**config.mk**
```make
export PLATFORM = asap7
export DESIGN_NAME = instruction_fetch_stage
export DESIGN_NICKNAME = d
export VERILOG_FILES = /design/src/rtl/instruction_fetch_stage.sv
export SDC_FILE = /design/constraint.sdc
export NUM_CORES = 1
export LEC_CHECK = 0
export ABC_CLOCK_PERIOD_IN_PS = 410
export BUFFER_PORTS_ARGS = -buffer_cell BUFx2_ASAP7_75t_R
export CELL_PAD_IN_SITES_DETAIL_PLACEMENT = 1
export CELL_PAD_IN_SITES_GLOBAL_PLACEMENT = 2
export CORE_MARGIN = 1.5
export CORE_UTILIZATION = 33
export CORNER = TC
export CTS_BUF_LIST = BUFx4_ASAP7_75t_R BUFx8_ASAP7_75t_R
export CTS_CLUSTER_SIZE = 24
export DETAILED_ROUTE_END_ITERATION = 8
export PLACE_DENSITY = 0.87
export SETUP_SLACK_MARGIN = 2.0
export SYNTH_ARGS = -nofsm -noshare
export SYNTH_HDL_FRONTEND = slang
export SYNTH_SLANG_ARGS = --single-unit
```
**constraint.sdc**
```tcl
# times in ps, capacitances in fF
create_clock -name clk -period 410 [get_ports clk]
set_input_delay 123 -clock clk [delete_from_list [all_inputs] [get_ports clk]]
set_output_delay 123 -clock clk [all_outputs]
set_load 10 [all_outputs]
```
**src/rtl/instruction_fetch_stage.sv**
```systemverilog
// ============================================================================
// instruction_fetch_stage : PC, instruction-memory address and IF/ID register
//   with stall, branch/jump redirect, syscall halt and fetch counting.
// Revision: 1.0
// ============================================================================
`default_nettype none

module instruction_fetch_stage #(
  parameter logic [31:0] RESET_PC        = 32'h0000_0000,
  parameter bit          HALT_ON_SYSCALL = 1'b1
) (
  input  logic        clk,
  input  logic        rst_n,
  output logic [31:0] imem_pc,
  input  logic [31:0] imem_instruction,
  input  logic        stall,
  input  logic        branch_taken,
  input  logic [31:0] branch_target,
  input  logic        jump,
  input  logic [31:0] jump_target,
  output logic [31:0] if_id_instruction,
  output logic [31:0] if_id_pc_plus4,
  output logic        if_id_valid,
  output logic        halted,
  output logic [31:0] fetch_count
);

  typedef enum logic [0:0] {
    ST_RUN    = 1'b0,
    ST_HALTED = 1'b1
  } state_t;

  state_t      r_state;
  logic [31:0] r_pc;
  logic [31:0] r_instr;
  logic [31:0] r_pc_plus4;
  logic        r_valid;
  logic [31:0] r_count;

  logic        w_redirect;
  logic [31:0] w_target;
  logic [31:0] w_pc_plus4;
  logic        w_is_syscall;

  // Branch beats jump when both fire; targets are forced word-aligned.
  assign w_redirect   = branch_taken | jump;
  assign w_target     = branch_taken ? {branch_target[31:2], 2'b00}
                                     : {jump_target[31:2], 2'b00};
  assign w_pc_plus4   = r_pc + 32'd4;
  assign w_is_syscall = HALT_ON_SYSCALL
                        && (imem_instruction[31:26] == 6'h00)
                        && (imem_instruction[5:0] == 6'h0C);

  always_ff @(posedge clk) begin
    if (!rst_n) begin
      r_state    <= ST_RUN;
      r_pc       <= RESET_PC;
      r_instr    <= 32'h0;
      r_pc_plus4 <= 32'h0;
      r_valid    <= 1'b0;
      r_count    <= 32'h0;
    end else if (w_redirect) begin
      // A redirect also revives a halted front end: the syscall was wrong-path.
      r_state    <= ST_RUN;
      r_pc       <= w_target;
      r_instr    <= 32'h0;
      r_pc_plus4 <= 32'h0;
      r_valid    <= 1'b0;
    end else if (stall) begin
      r_state <= r_state;
    end else if (r_state == ST_HALTED) begin
      r_instr <= 32'h0;
      r_valid <= 1'b0;
    end else begin
      r_pc       <= w_pc_plus4;
      r_instr    <= imem_instruction;
      r_pc_plus4 <= w_pc_plus4;
      r_valid    <= 1'b1;
      r_count    <= r_count + 32'd1;
      if (w_is_syscall) begin
        r_state <= ST_HALTED;
      end
    end
  end

  assign imem_pc           = r_pc;
  assign if_id_instruction = r_instr;
  assign if_id_pc_plus4    = r_pc_plus4;
  assign if_id_valid       = r_valid;
  assign halted            = (r_state == ST_HALTED);
  assign fetch_count       = r_count;

endmodule

`default_nettype wire

```
==> flow_summary.json, run 1 <==
{
  "crit_arrival_ps": 223,
  "leakage_nw": 108,
  "combPwrFrac": 0.164,
  "slowest_delay_ps": 78,
  "synthFlopType": "DFFHQNx1",
  "wirelength_um": 2820,
  "intPower_mw": 0.590,
  "syn-instance-count": 775,
  "power.density_mw_per_mm2": 7250,
  "r2r_slack_ps": 69,
  "synth_common_cells": "135 x INVx1, 126 x DFFHQNx1, 70 x AND2x2",
  "rows": 62,
  "crit_family": "flip-flops",
  "fin_nets": 1084,
  "worstHoldStart": "if_id_pc_plus4[2]",
  "route.detailed.drc": 0,
  "via_per_inst": 6.99,
  "start_util": 0.336,
  "max_slew.worst_pin.slew_ps": 112,
  "numCtsBuffers": 17,
  "fin_crit_ps": 346,
  "required_ps": 287,
  "cp_max_fo": 8,
  "cts_resized": 0,
  "finalHoldViolCount": 0,
  "placeableCoreArea_um2": 284,
  "die_w_um": 20.0,
  "p_sw_mw": 0.264,
  "synth.top_cell.area_share": 0.386,
  "drive_gt1_frac": 0.434,
  "report.power.total_mw": 0.853,
  "drt_iter0_drc": 119,
  "rsz0062_at_grt": "no",
  "synth_area_per_cell_um2": 0.123,
  "cts_htree_levels": 4,
  "dp_hpwl_um": 2160,
  "p_sw_frac": 0.309,
  "max_slew_margin": 0.650,
  "ant_nets": 0,
  "grt_pass1_wl_um": 4220,
  "hold_depth": 1,
  "async_reset_ff_frac": 0,
  "postCtsSetupRepairBufs": 0,
  "worstReg2RegStart": "imem_pc[3]",
  "areaGrowthSynthToFinish_pct": 23.6,
  "final.period_utilization": 0.844,
  "pin_count": 231,
  "hp-class": "flop to flop",
  "die-area_um2": 400,
  "die_h_um": 20.0,
  "clockPowerShare": 0.383,
  "synth_most_common_cell": "INVx1",
  "setup_viol": 0,
  "tritoncts": "done",
  "cts_buffer_depth": 2,
  "synthesis.area_um2": 95.3,
  "maxSlewViolCount": 0,
  "timing.fmax_mhz": 2890,
  "port_buffers": 222,
  "ir_drop_uv": 2150,
  "ys_types": 35,
  "clk_pin_slew_ps": 17,
  "cts_root_buf": "BUFx4",
  "ys_seq_elements": 126,
  "cts_num_sinks": 126,
  "r2r_cells": 6,
  "status": "complete, no violations",
  "post_drt_wl_per_cell_um": 2.52,
  "cp-end-kind": "primary output",
  "place_congestion": 0.541,
  "grt_pass1_vias": 7545,
  "grt.overflow.total": 0,
  "max-cap-violations": 0,
  "cp-start-kind": "flop",
  "critPathKind": "flop to primary output",
  "grt_max_degree": 58,
  "timing.rr.end": "imem_pc[16]",
  "yosysWarnings": 1,
  "clk_latency_ps": 80,
  "worst_clock_skew_ps": 6.33,
  "yosys-top-cells-area": "DFFHQNx1 39%, AND2x2 6.4%, INVx1 6.2%",
  "firstDrtPassIters": 4,
  "vias": 7826,
  "n_antenna_cell": 0,
  "min_to": "if_id_pc_plus4[2]",
  "crit_buf_inv": 2,
  "p_seq_frac": 0.453,
  "holdBufCountCts": 0,
  "grtUsageTotal": 0.0836,
  "synth_seq_area_share": 0.386,
  "crit_chain": "INVx1, BUFx2",
  "cp_slowest_cell": "DFFHQNx1",
  "synth_top_cell_by_area": "DFFHQNx1",
  "tns_ps": 0
}
## metrics by stage
step / utilization / cells / worst slack, ps / hold WS (ps) / area [um2]
after floorplan: - / 778 / 67.5 / 56.8 / 95.4
after global placement: 0.398 / 1088 / 20.0 / 63.6 / 113
after detailed placement: 0.398 / 1088 / 18.9 / 64.9 / 113
after CTS: 0.415 / 1120 / 59.8 / 65.3 / 118
after global routing: 0.415 / 1120 / 49.8 / 64.5 / 118
final: 0.415 / 1120 / 64.0 / 62.7 / 118
## cells in the final DEF, fill, tap and decap left out, types with 2 or more instances in the layout
master,Yosys,final
TIELOx1,1,4
OR2x2,15,15
AO221x1,15,15
AO21x1,19,19
OA211x2,8,8
AND3x1,39,39
BUFx3,3,14
OA21x2,33,33
DFFHQNx1,126,126
INVx4,0,2
AO32x1,12,12
AOI21x1,12,12
BUFx6f,3,4
OR3x1,45,45
AND4x1,4,4
OR4x1,35,35
XNOR2x2,19,19
AO222x2,6,6
NOR2x1,20,20
XNOR2x1,2,2
INVx6,0,3
NAND2x1,19,19
AO22x1,43,43
INVx5,0,3
BUFx4,0,2
BUFx8,0,16
BUFx2,49,222
INVx1,135,135
OR5x1,7,7
OAI21x1,25,25
AO21x2,2,2
AND2x2,70,70
INVx3,0,3
## state kept, by name, indices dropped and copies added (netlist names)
name / flops
if_id_valid: 1
if_id_instruction: 32
imem_pc: 30
if_id_pc_plus4: 30
fetch_count: 32
halted: 1
## logic make-up after synthesis
family,count (synthesis),share of synthesized area
and+or+nand+nor,257,0.245
buffers and inverters,190,0.107
AOI/OAI and AO/OA,179,0.225
DFF,126,0.386
xor gates and xnor gates,22,0.0373
other,1,0.000459
## final cells by class
| cell class | instances | area (um2) |
|---|---|---|
| Fill cell | 1917 | 166 |
| Timing Repair Buffer | 241 | 18.2 |
| Inverter | 135 | 5.90 |
| Clock buffer | 18 | 3.00 |
| Multi-Input combinational cell | 458 | 48.3 |
| Tie cell | 4 | 0.175 |
| Sequential cell | 126 | 36.7 |
| Clock inverter | 14 | 1.78 |
| Tap cell | 124 | 3.62 |
## power by group through the flow
stage | clock network (mW) | registers (mW) | logic, mW
2_1_floorplan | 0 | 0.396 | 0.106
3_3_place_gp | 0 | 0.400 | 0.140
3_5_place_dp | 0 | 0.400 | 0.140
4_1_cts | 0.332 | 0.387 | 0.141
5_1_grt | 0.344 | 0.387 | 0.145
6_report | 0.327 | 0.387 | 0.140
## how the worst max path moves through the flow
stage,start,to,slack [ps],cells past startpoint
2_1_floorplan,branch_taken,fetch_count[22],68,6
3_3_place_gp,branch_taken,fetch_count[30],20,6
3_5_place_dp,branch_taken,fetch_count[29],19,6
4_1_cts,imem_pc[23],imem_pc[23],60,2
5_1_grt,imem_pc[15],imem_pc[15],50,2
6_report,imem_pc[23],imem_pc[23],64,2
## routing by layer
| metal | GRT usage | share of wire | up-vias | routed length (um) |
|---|---|---|---|---|
| M5 | 0.0321 | 0.054 | 0 | 152 |
| M6 | 0 | 0 | 0 | 0 |
| M7 | 0 | 0 | - | 0 |
| M1 | - | - | 3048 | - |
| M4 | 0.0412 | 0.10 | 133 | 286 |
| M3 | 0.154 | 0.44 | 456 | 1240 |
| M2 | 0.183 | 0.40 | 4189 | 1140 |
No activity file was read; power rests on OpenSTA's default activity.
==> inputs of run 2 (changes only) <==
--- a/config.mk
+++ b/config.mk
@@ -5,17 +5,17 @@
 export SDC_FILE = /design/constraint.sdc
 export NUM_CORES = 1
 export LEC_CHECK = 0
-export ABC_CLOCK_PERIOD_IN_PS = 410
+export ABC_CLOCK_PERIOD_IN_PS = 290
 export BUFFER_PORTS_ARGS = -buffer_cell BUFx2_ASAP7_75t_R
 export CELL_PAD_IN_SITES_DETAIL_PLACEMENT = 1
 export CELL_PAD_IN_SITES_GLOBAL_PLACEMENT = 2
 export CORE_MARGIN = 1.5
-export CORE_UTILIZATION = 33
+export CORE_UTILIZATION = 30
 export CORNER = TC
 export CTS_BUF_LIST = BUFx4_ASAP7_75t_R BUFx8_ASAP7_75t_R
 export CTS_CLUSTER_SIZE = 24
 export DETAILED_ROUTE_END_ITERATION = 8
-export PLACE_DENSITY = 0.87
+export PLACE_DENSITY = 0.83
 export SETUP_SLACK_MARGIN = 2.0
 export SYNTH_ARGS = -nofsm -noshare
 export SYNTH_HDL_FRONTEND = slang
==> constraint.sdc (replaced) <==
# times in ps, capacitances in fF
create_clock -name clk -period 290 [get_ports clk]
set_input_delay 87 -clock clk [delete_from_list [all_inputs] [get_ports clk]]
set_output_delay 87 -clock clk [all_outputs]
set_load 10 [all_outputs]
==> run 2 against run 1 <==
  * Sequential share of layout area fell by 4.3 points
  * Worst setup slack got worse by 63 ps
  * Register-to-register slack got worse by 68 ps
  * Largest power group unchanged
  * Cell count rose by 14%
  * Sequential power rose by 39%
  * Clock skew rose by 0.27 ps
  * Power rose by 46%
  * Clock power rose by 36%
  * Non-clock buffer count rose by 155
==> flow_summary.json, run 2 (synthesis gave the netlist of run 1 again) <==
{
  "crit_arrival_ps": 363,
  "dp_hpwl_um": 2350,
  "leakage_nw": 150,
  "port_buffers": 222,
  "placeableCoreArea_um2": 312,
  "clk_pin_slew_ps": 17,
  "start_util": 0.306,
  "grt_pass1_vias": 8081,
  "n_antenna_cell": 0,
  "die-area_um2": 433,
  "grtUsageTotal": 0.0841,
  "cp-end-kind": "flop",
  "fin_hold_ws_ps": 33.4,
  "r2r_slack_ps": 0.6,
  "status": "complete, no violations",
  "power.density_mw_per_mm2": 9140,
  "clk_latency_ps": 81,
  "place_ws_ps": -45.3,
  "die_w_um": 20.8,
  "fin_ws_ps": 0.596,
  "r2r_cells": 6,
  "hp-class": "input port to flop",
  "cts_htree_levels": 4,
  "wirelength_um": 3150,
  "min_to": "imem_pc[20]",
  "setup_viol": 0,
  "layout_commonest_cell": "BUFx3",
  "top_layer": "M5",
  "rsz0062_at_grt": "yes",
  "ir_drop_uv": 3330,
  "vias": 8706,
  "grt.overflow.total": 0,
  "critPathKind": "flop to flop",
  "cp_max_fo": 8,
  "worstHoldStart": "branch_target[20]",
  "timing.rr.end": "imem_pc[16]",
  "cts_root_buf": "BUFx4",
  "cts_buffer_depth": 2,
  "via_per_inst": 6.80,
  "worst_clock_skew_ps": 6.60,
  "worstReg2RegStart": "imem_pc[5]",
  "max_slew_margin": 0.723,
  "cts_num_sinks": 126,
  "fin_crit_ps": 289,
  "holdBufCountCts": 0,
  "route.detailed.drc": 0,
  "report.power.total_mw": 1.25,
  "required_ps": 363,
  "maxSlewViolCount": 0,
  "postLayoutCoreUtil": 0.438,
  "max-cap-violations": 0,
  "route.m3.wl_um": 1390,
  "drt_iter0_drc": 149,
  "grt_max_degree": 58,
  "drt-m2-wl_um": 1240,
  "die_h_um": 20.8,
  "cp_slowest_cell": "OR4x2",
  "rows": 65,
  "fin_nets": 1239,
  "drive_gt1_frac": 0.552,
  "ant_nets": 0,
  "max_slew.worst_pin.slew_ps": 88.5,
  "grt_pass1_wl_um": 4540,
  "finalHoldViolCount": 0,
  "firstDrtPassIters": 4,
  "final_cell_mix": "162 x BUFx3, 161 x BUFx2, 126 x DFFHQNx1",
  "timing.fmax_mhz": 3460,
  "slowest_delay_ps": 64,
  "hold_depth": 3,
  "wl_m4_um": 358,
  "post_drt_wl_per_cell_um": 2.46,
  "areaGrowthSynthToFinish_pct": 43.4,
  "numCtsBuffers": 17,
  "place_congestion": 0.568,
  "pin_count": 231,
  "crit_chain": "OR4x1, OR4x2, OR3x1, BUFx3, AND3x1, OA21x2",
  "tritoncts": "done",
  "cp-start-kind": "flop",
  "final.period_utilization": 0.998
}
==> run 2: cell count changes in the layout (fill, tap and decap cells not counted), sizes merged <==
cell | previous run | this run
BUF | 259 | 414
CKINVDC | 2 | 1
==> run 2: worst max-delay path, delay by kind of cell, from the launching register on <==
| family | cells | cell delay, ps |
|---|---|---|
| AOI/OAI and AO/OA | 1 | 25 |
| DFF | 1 | 55 |
| buffers and inverters | 1 | 23 |
| and+or+nand+nor | 4 | 178 |
==> run 2: area by class of cell <==
type,count,area (um2)
Fill cell,2066,175
Tap cell,130,3.79
Tie cell,4,0.175
Inverter,135,6.72
Clock buffer,18,3.00
Sequential cell,126,36.7
Timing Repair Buffer,396,36.5
Clock inverter,13,1.33
Multi-Input combinational cell,458,48.4
==> run 2: repair_timing <==
item,CTS,global route
gates cloned,1,0
hold endpoints to repair,0,0
setup buffers,33,43
resized for setup,167,60
pin swaps,12,18
endpoints found under the setup margin,89,84
==> run 2: how the worst max path moves through the flow <==
stage	from	to	slack, ps	cells past startpoint
2_1_floorplan	fetch_count[12]	fetch_count[28]	-12	6
3_3_place_gp	branch_taken	imem_pc[31]	-45	8
3_5_place_dp	branch_taken	imem_pc[31]	-45	8
4_1_cts	fetch_count[2]	fetch_count[29]	-1	6
5_1_grt	fetch_count[0]	fetch_count[29]	-6	6
6_report	imem_pc[5]	imem_pc[16]	0.6	6
==> run 2: power by group <==
group	internal [mW]	switching [mW]
clock	0.219	0.228
combinational	0.122	0.143
sequential	0.530	0.00676
total	0.871	0.378
==> run 2: metal layers <==
| metal | vias up | GRT usage |
|---|---|---|
| M4 | 133 | 0.0388 |
| M1 | 3358 | - |
| M2 | 4718 | 0.188 |
| M7 | - | 0 |
| M5 | 0 | 0.0311 |
| M3 | 497 | 0.154 |
| M6 | 0 | 0 |
==> run 2: metrics by stage <==
stage          cells  TNS (ps)  area [um2]
2_1_floorplan    778     -79.6        95.6
3_3_place_gp    1173     -2848         121
3_5_place_dp    1173     -3028         121
4_1_cts         1237     -2.21         132
5_1_grt         1280     -44.4         137
6_report        1280         0         137
==> inputs of run 3 (changes only) <==
--- a/config.mk
+++ b/config.mk
@@ -9,6 +9,7 @@
 export BUFFER_PORTS_ARGS = -buffer_cell BUFx2_ASAP7_75t_R
 export CELL_PAD_IN_SITES_DETAIL_PLACEMENT = 1
 export CELL_PAD_IN_SITES_GLOBAL_PLACEMENT = 2
+export CORE_ASPECT_RATIO = 1.75
 export CORE_MARGIN = 1.5
 export CORE_UTILIZATION = 30
 export CORNER = TC
==> run 3 against run 2 <==
  * Largest cell class unchanged
  * First-iteration DRC count shrank 36%
  * Register-to-register slack hardly changed
  * Power up 0.86%
  * Flip-flop and latch count unchanged
  * Critical path depth stayed put
  * Utilization is 2.1 points lower
  * Sequential share of layout area rose by 1.3 points
  * Highest routed layer unchanged
==> flow_summary.json, run 3 (synthesis gave the netlist of run 1 again) <==
{
  "status": "complete, no violations",
  "grt_pass1_vias": 8036,
  "start_util": 0.305,
  "cp_max_fo": 4,
  "final_cell_mix": "185 x BUFx2, 131 x INVx1, 130 x BUFx3",
  "fin_ws_ps": 0.447,
  "p_sw_frac": 0.303,
  "dp.cells": 1218,
  "cts_num_sinks": 126,
  "grt-busiest-layer": "M3",
  "tritoncts": "done",
  "drt_iter0_drc": 95,
  "cp-start-kind": "flop",
  "timing.fmax_mhz": 3450,
  "die_w_um": 16.5,
  "ant_nets": 0,
  "die-area_um2": 438,
  "critPathKind": "flop to flop",
  "pin_count": 231,
  "finalInstanceArea_um2": 130,
  "route.detailed.drc": 0,
  "firstDrtPassIters": 4,
  "vias": 8228,
  "grt.overflow.total": 0,
  "worst_clock_skew_ps": 4.70,
  "postLayoutCoreUtil": 0.417,
  "wirelength_um": 3070,
  "max_slew.worst_pin.slew_ps": 95.0,
  "via_per_inst": 6.48,
  "drive_gt1_frac": 0.491,
  "maxSlewViolCount": 0,
  "crit_chain": "OR4x1, OR4x1, BUFx3, OR5x1, XNOR2x2, AND2x2",
  "setup_viol": 0,
  "max_slew_margin": 0.703,
  "holdBufCountCts": 0,
  "cts_htree_levels": 4,
  "layout_commonest_cell": "BUFx2",
  "power.density_mw_per_mm2": 9680,
  "crit_arrival_ps": 341,
  "fillers": 2091,
  "stdcell_count": 1269,
  "fin_hold_ws_ps": 46.9,
  "required_ps": 341,
  "finalHoldViolCount": 0,
  "rsz0062_at_grt": "yes",
  "cp_slowest_cell": "DFFHQNx1",
  "fin_crit_ps": 290,
  "critPathMostFrequentCell": "OR4x1",
  "placeableCoreArea_um2": 312,
  "cts_buffer_depth": 2,
  "slowest_delay_ps": 54,
  "clk_pin_slew_ps": 17,
  "place_ws_ps": -42.2,
  "max-cap-violations": 0,
  "combPwrFrac": 0.191,
  "p_sw_mw": 0.382,
  "clk_latency_ps": 65,
  "hp-class": "input port to flop",
  "placed_area_um2": 122,
  "p_seq_frac": 0.427,
  "port_buffers": 222,
  "intPower_mw": 0.878,
  "clockPowerShare": 0.382,
  "grtUsageTotal": 0.0833,
  "grt_util_m2": 0.163,
  "report.power.total_mw": 1.26,
  "ir_drop_uv": 2710,
  "grt_pass1_wl_um": 4470,
  "place_congestion": 0.553,
  "crit_family": "simple AND/OR/NAND/NOR gates",
  "dp_hpwl_um": 2490,
  "n_antenna_cell": 0,
  "final.period_utilization": 0.998,
  "fin_nets": 1185,
  "grt_max_degree": 58,
  "rows": 86,
  "post_drt_wl_per_cell_um": 2.42,
  "areaGrowthSynthToFinish_pct": 36.6,
  "grt_use_m3": 0.176,
  "leakage_nw": 131,
  "crit_buf_inv": 1,
  "die_h_um": 26.6,
  "grtUsagem4": 0.0319,
  "numCtsBuffers": 17,
  "cp-end-kind": "flop",
  "cts_root_buf": "BUFx8",
  "tns_ps": 0
}
==> run 3: what timing repair did <==
action / 4_1_cts / 5_1_grt
endpoints found under the setup margin: 40 / 58
setup buffers: 6 / 13
resized for setup: 32 / 35
pin swaps: 3 / 7
==> run 3: layer usage <==
layer	up-vias	part of all wire	wire length, um
M5	0	0.045	138
M1	3250	-	-
M4	105	0.094	288
M7	-	0	0
M6	0	0	0
M3	435	0.50	1520
M2	4438	0.36	1120
==> run 3: final timing paths <==
check	from	to	slack, ps	cells after the start
worst max-delay path	fetch_count[15]	fetch_count[21]	0.4	6
worst min-delay path	branch_target[20]	imem_pc[20]	47	3
worst max register to register	fetch_count[15]	fetch_count[21]	0.4	6
worst min register to register	if_id_pc_plus4[2]	if_id_pc_plus4[2]	60	1
==> run 3: final cells by class <==
| type | instances | area (um2) | area share |
|---|---|---|---|
| Tap cell | 172 | 5.02 | 0.0385 |
| Sequential cell | 126 | 36.7 | 0.282 |
| Tie cell | 4 | 0.175 | 0.00134 |
| Multi-Input combinational cell | 458 | 48.5 | 0.372 |
| Timing Repair Buffer | 342 | 28.8 | 0.221 |
| Clock buffer | 19 | 3.25 | 0.0250 |
| Inverter | 135 | 5.98 | 0.0459 |
| Clock inverter | 13 | 1.74 | 0.0133 |
==> run 3: worst min-delay path, cell delays in order <==
cell and delay, ps:
BUFx2 16, OAI21x1 12, AOI21x1 8
==> run 3: power groups by stage <==
stage	Clock [mW]	Sequential, mW	Combinational, mW
after global routing	0.504	0.538	0.250
final	0.481	0.538	0.240
after floorplan	0	0.560	0.150
after global placement	0	0.557	0.225
after CTS	0.489	0.539	0.234
after detailed placement	0	0.557	0.226
